$ cat src/rtl/gpu_mem_arbiter.sv
// Round-robin arbiter and responder between the per-thread LSUs and a single-port synchronous data memory.
// Latency: a request accepted in cycle T drives mem_en in T+1 and resp_valid in T+3.
//          The next request can be accepted no earlier than T+4.
// Backpressure: the one-hot req_ready strobe is the only handshake. A requester holds its request until it sees req_ready.
//               Only one transaction is in flight at a time.
//
// Ports:
//   clk, reset                  rising-edge clock; synchronous active-high reset
//   req_valid/we/addr/wdata     per-channel requests (addr/wdata packed, ch i at [i*W +: W])
//   req_ready                   one-hot accept strobe (combinational, IDLE only)
//   resp_valid, resp_rdata      one-hot 1-cycle response strobe; shared load data
//   mem_en/we/addr/wdata/rdata  synchronous memory port (read data one cycle after mem_en)
//   busy, served_count          transaction in flight; saturating completed-transaction count
module gpu_mem_arbiter #(
    parameter int NUM_CHANNELS = 4,
    parameter int DATA_WIDTH   = 8,
    parameter int ADDR_WIDTH   = 5
) (
    input  logic                               clk,
    input  logic                               reset,
    input  logic [NUM_CHANNELS-1:0]            req_valid,
    input  logic [NUM_CHANNELS-1:0]            req_we,
    input  logic [NUM_CHANNELS*ADDR_WIDTH-1:0] req_addr,
    input  logic [NUM_CHANNELS*DATA_WIDTH-1:0] req_wdata,
    output logic [NUM_CHANNELS-1:0]            req_ready,
    output logic [NUM_CHANNELS-1:0]            resp_valid,
    output logic [DATA_WIDTH-1:0]              resp_rdata,
    output logic                               mem_en,
    output logic                               mem_we,
    output logic [ADDR_WIDTH-1:0]              mem_addr,
    output logic [DATA_WIDTH-1:0]              mem_wdata,
    input  logic [DATA_WIDTH-1:0]              mem_rdata,
    output logic                               busy,
    output logic [15:0]                        served_count
);

    localparam int CH_W = (NUM_CHANNELS > 1) ? $clog2(NUM_CHANNELS) : 1;
    localparam logic [NUM_CHANNELS-1:0] CH_ONE = NUM_CHANNELS'(1);

    typedef enum logic [1:0] {
        IDLE    = 2'd0,
        ISSUE   = 2'd1,
        CAPTURE = 2'd2,
        RESP    = 2'd3
    } state_t;

    state_t                  state;
    logic [CH_W-1:0]         rr_ptr;
    logic [CH_W-1:0]         lat_ch;
    logic                    lat_we;

    logic                    grant_found;
    logic [CH_W-1:0]         grant_idx;
    logic [CH_W-1:0]         cand;
    logic                    sel_we;
    logic [ADDR_WIDTH-1:0]   sel_addr;
    logic [DATA_WIDTH-1:0]   sel_wdata;
    logic [15:0]             served_next;

    // Round-robin search. The search starts just after the last granted channel, so rr_ptr
    // itself has the lowest priority. Lowest offset wins.
    always_comb begin
        grant_found = 1'b0;
        grant_idx   = '0;
        cand        = '0;
        for (int k = 1; k <= NUM_CHANNELS; k++) begin
            cand = CH_W'((int'(rr_ptr) + k) % NUM_CHANNELS);
            if (!grant_found && req_valid[cand]) begin
                grant_found = 1'b1;
                grant_idx   = cand;
            end
        end
    end

    always_comb begin
        sel_we    = req_we[grant_idx];
        sel_addr  = req_addr[grant_idx*ADDR_WIDTH +: ADDR_WIDTH];
        sel_wdata = req_wdata[grant_idx*DATA_WIDTH +: DATA_WIDTH];
    end

    // Same-cycle accept: the requester can drop its request right after this strobe.
    always_comb begin
        req_ready = '0;
        if (state == IDLE && grant_found) begin
            req_ready = CH_ONE << grant_idx;
        end
    end

    // The count advances on the edge that raises resp_valid, so it already includes the
    // transaction being reported.
    always_comb begin
        served_next = served_count;
        if (state == CAPTURE && served_count != 16'hFFFF) begin
            served_next = served_count + 16'd1;
        end
    end

    always_ff @(posedge clk) begin
        if (reset) begin
            state        <= IDLE;
            rr_ptr       <= CH_W'(NUM_CHANNELS - 1);
            lat_ch       <= '0;
            lat_we       <= 1'b0;
            mem_en       <= 1'b0;
            mem_we       <= 1'b0;
            mem_addr     <= '0;
            mem_wdata    <= '0;
            resp_valid   <= '0;
            resp_rdata   <= '0;
            busy         <= 1'b0;
            served_count <= 16'd0;
        end else begin
            mem_en       <= 1'b0;
            mem_we       <= 1'b0;
            resp_valid   <= '0;
            served_count <= served_next;

            case (state)
                IDLE: begin
                    if (grant_found) begin
                        rr_ptr    <= grant_idx;
                        lat_ch    <= grant_idx;
                        lat_we    <= sel_we;
                        // The memory port is driven straight from the registered request.
                        // mem_addr and mem_wdata keep their values afterwards. Only mem_en and mem_we qualify them.
                        mem_en    <= 1'b1;
                        mem_we    <= sel_we;
                        mem_addr  <= sel_addr;
                        mem_wdata <= sel_wdata;
                        busy      <= 1'b1;
                        state     <= ISSUE;
                    end
                end
                ISSUE: begin
                    state <= CAPTURE;
                end
                CAPTURE: begin
                    // A store leaves the last load data visible on resp_rdata.
                    if (!lat_we) begin
                        resp_rdata <= mem_rdata;
                    end
                    resp_valid <= CH_ONE << lat_ch;
                    state      <= RESP;
                end
                RESP: begin
                    busy  <= 1'b0;
                    state <= IDLE;
                end
                default: begin
                    busy  <= 1'b0;
                    state <= IDLE;
                end
            endcase
        end
    end

endmodule

$ cat config.mk
export PLATFORM = ihp-sg13g2
export DESIGN_NAME = gpu_mem_arbiter
export DESIGN_NICKNAME = d
export VERILOG_FILES = /design/src/rtl/gpu_mem_arbiter.sv
export SDC_FILE = /design/constraint.sdc
export NUM_CORES = 1
export LEC_CHECK = 0
export BUFFER_PORTS_ARGS = -buffer_cell sg13g2_buf_2
export CORE_AREA = 35 35 134 137
export DETAILED_ROUTE_END_ITERATION = 8
export DIE_AREA = 0 0 169 172
export GPL_ROUTABILITY_DRIVEN = 0
export GPL_TIMING_DRIVEN = 0
export PLACE_DENSITY = 0.87
export SLEW_MARGIN = 20
export SYNTH_ARGS = -nofsm -noshare
export SYNTH_HDL_FRONTEND = slang
export SYNTH_SLANG_ARGS = --single-unit
$ cat constraint.sdc
create_clock -name clk -period 1.8 [get_ports clk]
set_input_delay 0.18 -clock clk [delete_from_list [all_inputs] [get_ports clk]]
set_output_delay 0.18 -clock clk [all_outputs]
set_load 0.05 [all_outputs]
==> results.yml, run 1 <==
cells_and_area:
  fill_cells: 481
  final_cell_mix: "buf_2, tiehi, dfrbpq_1"
  final_area_um2: 7060
  drive_gt1_share_pct: 26.9
  final_common_cell: "buf_2"
  seq_area_um2: 2500
  multi_input_area_um2: 2530
  nets: 609
  num_antenna_cells: 0
  area_growth_pct: 33.9
pwr:
  powerDensity_nw_per_um2: 381
  irDropWorstVdd_uv: 4730
  power.static_leakage_nw: 202
  total_power_mw: 2.69
clocking:
  tritoncts: "built"
  clock_path_buffers: 2
  clock_latency_ns: 0.24
  numCtsBuffers: 9
  clock-root-buffer: "buf_4"
  clkSlewWorstSetupHoldPaths_ns: 0.04
  cts.sinks: 51
  ctsHoldBuffers: 0
  htreeDepth: 3
routing:
  drc: 0
  wl_per_cell_um: 28.6
  drtAntennaViolNets: 0
  num_vias: 3226
  drt_wl_total_mm: 15.5
  initialDrtViolationCount: 182
  drt_first_pass_iters: 4
  vias_per_cell: 5.95
worst_setup_path:
  rrSetupSlack_ns: 0.18
  cp_data_required_time_ns: 1.62
  r2r-end: "mem_wdata[7]$_SDFFE_PP0P_"
  cp.arrival_ns: 1.53
  critPathKind: "reg -> out"
  r2r_start: "state[0]$_SDFFE_PP0P_"
  slowest_stage: "dfrbpq_2"
  slowest_delay_ns: 0.22
  startpoint: "rr_ptr[0]$_SDFFE_PP1P_"
  cp_common_cell: "buf_2"
  end_kind: "output port"
  path_max_fanout: 8
  reg2regPathDepth: 9
  crit_chain: "nor2b_2 -> a21o_1 -> buf_2 -> buf_2 -> buf_1 -> buf_2 -> nor2_2 -> nand2_2 -> nor2b_1 -> buf_4"
  endpoint: "req_ready[3]"
  startpoint_type: "register"
logic_synthesis:
  synthSimpleGateAreaFrac_pct: 27.8
  synth_xor_xnor_area_share_pct: 3.03
  ys_ff_latch: 51
  syn_area_per_cell_um2: 15.5
  ys_warn_count: 1
  synthCells: 341
  synth_mux_area_share_pct: 0.344
  synth_comb_area_leader: "simple AND/OR/NAND/NOR gates"
  synth-compound-area-share_pct: 16.5
  synth_cell_types: 28
  syn_area_um2: 5270
  ys_seq_area_share_pct: 47.4
placed_design:
  dp_hpwl_mm: 13.0
  place_ws_ns: 0.0517
  port_buffers: 116
  place_area_um2: 6840
timing:
  period_needed_ns: 1.71
  drv_fanout: 0
  post-route-period-util_pct: 95.1
  skew_ns: 0.00869
  finalSetupViolCount: 0
  slew_viol_final: 0
  finalHoldViolations: 0
  finalWorstSetupSlack_ns: 0.0891
  worst_pin_slew_ns: 0.359
  tns_ns: 0
  max_freq_mhz: 584
  relSlewSlack_pct: 85.7
floorplanning:
  ioPinCount: 118
  die_area_um2: 29100
  start_util_pct: 54.2
  die_w_um: 169
  taps: 0
  row_count: 26
  core_um2: 9720
  die_h_um: 172
global_route:
  grt_overflow: 0
  antenna_found_initial: 0
  grt_pass1_vias: 3086
  grt_pass1_wl_mm: 21.9
  track_usage_pct: 6.89
  grt_max_degree: 9
hold_path:
  hp-class: "in -> reg"
run_status:
  status: "completed"
run:
  drv_cap: 0
==> cell type report <==
type                            count  share of cell area [%]
Clock buffer                        9                    1.85
Tie cell                           51                    5.25
Clock inverter                      5                   0.386
Buffer                             27                    3.11
Timing Repair Buffer              137                    17.6
Multi-Input combinational cell    257                    35.9
Sequential cell                    51                    35.5
Inverter                            5                   0.411
==> synth_stat cells <==
| library cell | count | area (um^2) |
|---|---|---|
| a21o_1 | 1 | 12.7 |
| a21oi_1 | 35 | 318 |
| a221oi_1 | 16 | 232 |
| and2_1 | 16 | 145 |
| and3_1 | 3 | 38.1 |
| and4_1 | 3 | 43.5 |
| buf_1 | 23 | 167 |
| buf_2 | 1 | 9.07 |
| buf_4 | 3 | 43.5 |
| dfrbpq_1 | 51 | 2500 |
| inv_1 | 4 | 21.8 |
| inv_2 | 1 | 7.26 |
| mux2_1 | 1 | 18.1 |
| nand2_1 | 27 | 196 |
| nand2b_1 | 4 | 36.3 |
| nand3_1 | 35 | 318 |
| nand4_1 | 6 | 65.3 |
| nor2_1 | 28 | 203 |
| nor2b_1 | 8 | 72.6 |
| nor3_1 | 7 | 63.5 |
| nor4_1 | 1 | 10.9 |
| nor4_2 | 2 | 43.5 |
| o21ai_1 | 34 | 308 |
| or2_1 | 3 | 27.2 |
| or3_1 | 16 | 203 |
| tiehi | 1 | 7.26 |
| xnor2_1 | 5 | 72.6 |
| xor2_1 | 6 | 87.1 |
==> worst min-delay path by stage <==
stage                                    start                          to  cells past startpoint  slack, ns
floorplan               lat_ch[1]$_SDFFE_PP0P_    resp_valid[1]$_SDFF_PP0_                      1       0.27
global placement    resp_rdata[7]$_SDFFE_PP0P_  resp_rdata[7]$_SDFFE_PP0P_                      2       0.29
detailed placement  resp_rdata[7]$_SDFFE_PP0P_  resp_rdata[7]$_SDFFE_PP0P_                      2       0.29
CTS                               mem_rdata[5]  resp_rdata[5]$_SDFFE_PP0P_                      3       0.11
global route                      mem_rdata[4]  resp_rdata[4]$_SDFFE_PP0P_                      3       0.09
finish                            mem_rdata[5]  resp_rdata[5]$_SDFFE_PP0P_                      3       0.12
==> logic make-up (layout without fill, tap and decap cells) <==
kind of cell | count (synthesis) | in the layout
simple gates | 159 | 159
mux | 1 | 1
buf+inv | 32 | 183
other cells | 1 | 51
compound gates | 86 | 86
flops | 51 | 51
xor+xnor | 11 | 11
==> critical path, delay by kind of cell (launching register included) <==
family                 cells  cell delay, ns
AND/OR/NAND/NOR            4            0.34
buffers and inverters      5            0.61
AO/OA/AOI/OAI              1            0.12
flip-flops                 1            0.22
==> timing repair <==
item                                    in CTS  in global routing
endpoints found under the setup margin       3                  4
hold endpoints to repair                     0                  0
resized for setup                            7                 12
pin swaps                                    0                  1
setup buffers                                0                  0
==> metrics by stage <==
stage	instances	hold slack (ns)	utilization, %
after floorplan	391	0.267	-
after global placement	507	0.287	68.8
after detailed placement	528	0.291	70.4
after CTS	542	0.107	72.2
after global routing	542	0.0929	72.6
final	542	0.117	72.6
==> sequential cells by signal (all words and copies together), names as in the netlist, 2 cells and up <==
signal	cells
served_count	16
lat_ch	2
resp_valid	4
state	2
mem_wdata	8
resp_rdata	8
mem_addr	5
rr_ptr	2
==> per-layer routing <==
layer | share of wire, % | GRT usage (%) | routed length, um | up-vias
Metal1 | - | - | - | 1597
Metal2 | 49 | 17.4 | 7620 | 1473
Metal3 | 46 | 10.9 | 7090 | 153
Metal4 | 5.2 | 0.0464 | 801 | 3
Metal5 | 0.058 | 0 | 9 | -
==> power by group <==
group	total (mW)	switching (mW)	internal, mW
registers	1.67	0.0373	1.64
logic	0.585	0.378	0.207
clock network	0.431	0.238	0.192
(Power assumes the default switching activity.)
==> inputs of run 2 (changes only) <==
GPL_TIMING_DRIVEN = not set   (was 0)
==> run 2 against run 1 <==
Global-route usage down 0.33 points. Setup slack better by 0.19 ns. Critical path depth shrank 3. Combinational power is 7.2% lower. Critical endpoint is now mem_addr[4]$_SDFFE_PP0P_. Critical path type is now reg -> reg. Total power decreased by 1.2%. Via count shrank 5.3%.
==> results.yml, run 2 (same netlist as run 1, synthesis figures left out) <==
run_status:
  status: "completed"
floorplanning:
  core_um2: 9720
  ioPinCount: 118
  die_w_um: 169
  die_h_um: 172
  row_count: 26
  start_util_pct: 54.2
  die_area_um2: 29100
  taps: 0
placed_design:
  place_ws_ns: 0.221
  post-place-cells: 512
  port_buffers: 117
  dp_hpwl_mm: 12.3
global_route:
  antenna_found_initial: 0
  grt_pass1_vias: 3015
  grt_pass1_wl_mm: 21.0
  grt_overflow: 0
  grt_max_degree: 9
  track_usage_pct: 6.57
worst_setup_path:
  crit_chain: "or2_1 -> or3_1 -> inv_2 -> nand4_1 -> buf_1 -> a21oi_1 -> or3_1"
  slowest_stage: "nand4_1"
  slowest_delay_ns: 0.35
  critPathBufInv: 2
  cp.arrival_ns: 1.64
  cp_common_cell: "or3_1"
  critPathKind: "reg -> reg"
  crit_family: "simple AND/OR/NAND/NOR gates"
  cp_data_required_time_ns: 1.93
  path_max_fanout: 8
  startpoint_type: "register"
  end_kind: "register"
clocking:
  clkSlewWorstSetupHoldPaths_ns: 0.05
  cts_resized: 0
  cts_setup_buffers: 0
  clock-root-buffer: "buf_4"
  cts.sinks: 51
  htreeDepth: 3
  ctsHoldBuffers: 0
  clock_path_buffers: 2
  clock_latency_ns: 0.24
  numCtsBuffers: 9
  tritoncts: "built"
timing:
  post-route-period-util_pct: 84.3
  skew_ns: 0.00637
  period_needed_ns: 1.52
  worst_pin_slew_ns: 0.395
  max_freq_mhz: 659
  finalHoldViolations: 0
  tns_ns: 0
  finalWorstSetupSlack_ns: 0.283
  drv_fanout: 0
  relSlewSlack_pct: 84.2
  finalSetupViolCount: 0
  slew_viol_final: 0
  rsz0062_at_grt: "no"
routing:
  num_vias: 3054
  drc: 0
  wl_per_cell_um: 27.7
  drt_wl_total_mm: 14.6
  vias_per_cell: 5.81
  initialDrtViolationCount: 184
  drt_first_pass_iters: 4
  drtAntennaViolNets: 0
cells_and_area:
  drive_gt1_share_pct: 24.9
  largest_reg_flops: 16
  num_antenna_cells: 0
  reg_top3: "served_count x16, mem_wdata x8, resp_rdata x8"
  area_growth_pct: 30.2
  fill_cells: 488
  largest_register: "served_count"
  fin_util_pct: 70.6
  nets: 593
  final_common_cell: "buf_2"
  fin_cells: 526
  final_cell_mix: "buf_2, dfrbpq_1, tiehi"
pwr:
  seqPwrFrac_pct: 62.8
  p_int_mw: 2.01
  power.static_leakage_nw: 211
  switchingPower_uw: 647
  powerDensity_nw_per_um2: 387
  irDropWorstVdd_uv: 2300
  power.share.combinational_pct: 20.4
  swShare_pct: 24.4
  total_power_mw: 2.66
  pwr-share-clk_pct: 16.7
run:
  drv_cap: 0
hold_path:
  hp-class: "in -> reg"
[run 2: metal layers]
metal / GRT usage (%) / wire length, um
Metal4: 0 / 296
Metal2: 16.3 / 7610
Metal5: 0 / 7
Metal3: 10.6 / 6680
[run 2: layout make-up]
type / count / area [um^2] / area share [%]
Timing Repair Buffer: 148 / 1290 / 18.8
Inverter: 5 / 29.0 / 0.423
Clock buffer: 9 / 131 / 1.90
Multi-Input combinational cell: 257 / 2510 / 36.7
Clock inverter: 5 / 27.2 / 0.397
Tie cell: 51 / 370 / 5.40
Sequential cell: 51 / 2500 / 36.4
[run 2: worst reg2reg max path: stages, from the launching register on]
cell	delay (ns)
dfrbpq_1	0.23
or2_1	0.14
or3_1	0.22
inv_2	0.05
nand4_1	0.35
buf_1	0.21
a21oi_1	0.10
or3_1	0.10
[run 2: path summary, 6_finish.rpt]
check                         start                    endpoint  slack [ns]  cells past startpoint
max           state[0]$_SDFFE_PP0P_    mem_addr[4]$_SDFFE_PP0P_        0.28                      7
min                    mem_rdata[4]  resp_rdata[4]$_SDFFE_PP0P_        0.12                      3
max reg2reg   state[0]$_SDFFE_PP0P_    mem_addr[4]$_SDFFE_PP0P_        0.28                      7
min reg2reg  lat_ch[1]$_SDFFE_PP0P_    resp_valid[1]$_SDFF_PP0_        0.31                      1
[run 2: per-stage QoR]
step | cell area (um^2) | hold WS [ns]
after floorplan | 5630 | 0.267
final | 6860 | 0.121
after detailed placement | 6700 | 0.297
after global routing | 6860 | 0.0981
after CTS | 6860 | 0.107
after global placement | 6700 | 0.288
[run 2: power by group through the flow]
stage | combinational [mW] | clock (mW) | sequential (mW)
final | 0.543 | 0.444 | 1.67
after global routing | 0.584 | 0.492 | 1.68
after CTS | 0.539 | 0.457 | 1.67
after detailed placement | 0.538 | 0 | 1.69
after global placement | 0.527 | 0 | 1.69
after floorplan | 0.246 | 0 | 1.79
==> inputs of run 3 (changes only) <==
ABC_AREA = 1   (was not set)
CORE_AREA = 35 35 137 140   (was 35 35 134 137)
DIE_AREA = 0 0 172 175   (was 0 0 169 172)
PLACE_DENSITY = 0.81   (was 0.87)
clock period = 1.4 ns   (was 1.8 ns; I/O delays follow)
==> run 3 against run 2 <==
Total power increased by 140%. The flow now finishes with violations (setup timing). Non-clock buffer count grew 56. Critical endpoint is now mem_wdata[2]$_SDFFE_PP0P_. Largest cell class unchanged. Hold slack lost 0.020 ns. Global-route usage increased by 0.082 points. Die area increased by 3.6%. Critical path depth increased by 10. Largest power group is now combinational cells.
==> results.yml, run 3 <==
global_route:
  grt_pass1_wl_mm: 22.1
  grt_pass1_vias: 3125
  antenna_found_initial: 0
  grt_overflow: 0
  grt_max_degree: 9
  track_usage_pct: 6.65
cells_and_area:
  reg_top3: "served_count x16, mem_wdata x8, resp_rdata x8"
  largest_register: "served_count"
  drive_gt1_share_pct: 39.6
  area_growth_pct: 50.2
  num_antenna_cells: 0
  final_cell_mix: "buf_2, nand2_1, buf_1"
  final_common_cell: "buf_2"
  nets: 683
  fin_cells: 616
  largest_reg_flops: 16
timing:
  relSlewSlack_pct: 93.1
  finalWorstSetupSlack_ns: -0.333
  skew_ns: 0.00646
  whs_ns: 0.101
  period_needed_ns: 1.73
  max_freq_mhz: 577
  tns_ns: -7.07
  slew_viol_final: 0
  worst_pin_slew_ns: 0.172
  post-route-period-util_pct: 124
  drv_fanout: 0
  rsz0062_at_grt: "yes"
  finalSetupViolCount: 34
  finalHoldViolations: 0
clocking:
  clock_path_buffers: 2
  clock-root-buffer: "buf_4"
  htreeDepth: 3
  numCtsBuffers: 9
  tritoncts: "built"
  clkSlewWorstSetupHoldPaths_ns: 0.05
  cts.sinks: 51
  clock_latency_ns: 0.23
  ctsHoldBuffers: 0
worst_setup_path:
  critPathKind: "reg -> reg"
  slowest_stage: "dfrbpq_2"
  end_kind: "register"
  crit_chain: "buf_8 -> xnor2_1 -> buf_2 -> nand2_2 -> nand2_2 -> nor3_2 -> nor2_1 -> nand2_1 -> o21ai_1 -> buf_2 -> buf_8 -> nor2_2 -> buf_8 -> nand2_2 -> o21ai_1 -> nor2b_1 -> a21oi_1"
  startpoint_type: "register"
  path_max_fanout: 5
  cp_data_required_time_ns: 1.50
  cp.arrival_ns: 1.83
  slowest_delay_ns: 0.21
  r2r_start: "rr_ptr[0]$_SDFFE_PP1P_"
  crit_family: "simple AND/OR/NAND/NOR gates"
  r2r-end: "mem_wdata[2]$_SDFFE_PP0P_"
  rrSetupSlack_ns: -0.33
  crit_cells: 17
  reg2regPathDepth: 17
  critPathBufInv: 5
routing:
  drtAntennaViolNets: 0
  vias_per_cell: 5.22
  drc: 0
  wl_per_cell_um: 25.3
  initialDrtViolationCount: 185
  drt_wl_total_mm: 15.6
  drt_first_pass_iters: 4
  num_vias: 3216
hold_path:
  holdCritStartpoint: "reset"
  hold_end: "served_count[12]$_SDFFE_PP0P_"
  min_path_cells: 2
  hp-class: "in -> reg"
placed_design:
  dp_hpwl_mm: 12.1
  post-place-cells: 576
  port_buffers: 117
logic_synthesis:
  yosysTopAreaCell: "dfrbpq_1"
  syn_area_um2: 5170
  synthCells: 363
  ys_ff_latch: 51
  yosysMostFrequentCell: "nand2_1"
  synth_cell_types: 25
  synth_top_area_share_pct: 48.4
  ys_seq_area_share_pct: 48.4
  ys_warn_count: 1
  synth.area.top_cells: "dfrbpq_1, nand2_1, a21oi_1, o21ai_1, nor2_1"
  synth.top_cells.by_count: "nand2_1, a21oi_1, dfrbpq_1"
  ys_dominant_reg_cell: "dfrbpq_1"
  syn_area_per_cell_um2: 14.2
pwr:
  total_power_mw: 6.37
  powerDensity_nw_per_um2: 821
  irDropWorstVdd_uv: 29800
  power.static_leakage_nw: 220
run_status:
  violations: "setup timing"
  status: "complete, but fails checks"
floorplanning:
  row_count: 27
  die_h_um: 175
  start_util_pct: 49.8
  die_w_um: 172
  core_um2: 10400
  taps: 0
  die_area_um2: 30100
  ioPinCount: 118
run:
  drv_cap: 0
run 3: changes by cell type after synthesis, moves of 20 or more:
| cell | change |
|---|---|
| a21oi_1 | +22 |
| inv_1 | +30 |
| nand2_1 | +58 |
| nand3_1 | -20 |
run 3: metrics by stage:
stage / worst slack, ns / cell area (um^2) / utilization (%)
6_report: -0.333 / 7760 / 74.8
4_1_cts: -0.192 / 7450 / 71.7
2_1_floorplan: -0.147 / 5560 / -
5_1_grt: -0.463 / 7760 / 74.8
3_5_place_dp: -0.169 / 6940 / 66.8
3_3_place_gp: -0.0814 / 6940 / 66.8
run 3: final cells by class:
type / count / area, um^2
Clock buffer: 9 / 131
Clock inverter: 5 / 27.2
Fill cell: 476 / 2620
Inverter: 37 / 210
Multi-Input combinational cell: 259 / 2530
Sequential cell: 51 / 2510
Tie cell: 51 / 370
Timing Repair Buffer: 204 / 1990
run 3: kinds of logic (layout without fill, tap and decap cells):
| kind of cell | count (synthesis) | in the layout | share of synthesized area [%] |
|---|---|---|---|
| xor gates and xnor gates | 7 | 7 | 1.97 |
| AOI/OAI and AO/OA | 88 | 88 | 15.7 |
| and+or+nand+nor | 164 | 164 | 26.2 |
| other | 1 | 51 | 0.140 |
| buffers and inverters | 52 | 255 | 7.65 |
| DFF | 51 | 51 | 48.4 |
run 3: worst register-to-register path, delay by kind of cell (launching register included):
family	cells	stage delay (ns)
buffers and inverters	5	0.50
flip-flops	1	0.21
XOR/XNOR	1	0.11
AO/OA/AOI/OAI	3	0.19
AND/OR/NAND/NOR	8	0.57
run 3: metal layers:
metal	wire [um]	vias up	track usage, %
Metal5	0	-	0
Metal4	511	0	0
Metal3	7090	100	11.1
Metal2	7980	1443	16.0
Metal1	-	1673	-
run 3: worst max path at each step:
stage                                 startpoint                            to  slack (ns)
finish                    rr_ptr[0]$_SDFFE_PP1P_     mem_wdata[2]$_SDFFE_PP0P_       -0.33
global route              rr_ptr[0]$_SDFFE_PP1P_      mem_addr[2]$_SDFFE_PP0P_       -0.46
CTS                       rr_ptr[0]$_SDFFE_PP1P_                  req_ready[1]       -0.19
detailed placement        rr_ptr[0]$_SDFFE_PP1P_      mem_addr[2]$_SDFFE_PP0P_       -0.17
global placement          rr_ptr[0]$_SDFFE_PP1P_           lat_we$_SDFFE_PP0P_       -0.08
floorplan           served_count[1]$_SDFFE_PP0P_  served_count[0]$_SDFFE_PP0P_       -0.15
run 3: repair_timing:
action | in CTS | in global routing
endpoints found under the setup margin | 35 | 39
setup buffers | 15 | 13
gates resized for setup | 46 | 48
endpoints found under the hold margin | 0 | 0
pin swaps | 12 | 18
run 3: where the power goes:
group / total (mW) / switching, mW / internal, mW
clock: 0.574 / 0.325 / 0.248
combinational: 3.35 / 1.90 / 1.44
sequential: 2.45 / 0.105 / 2.35
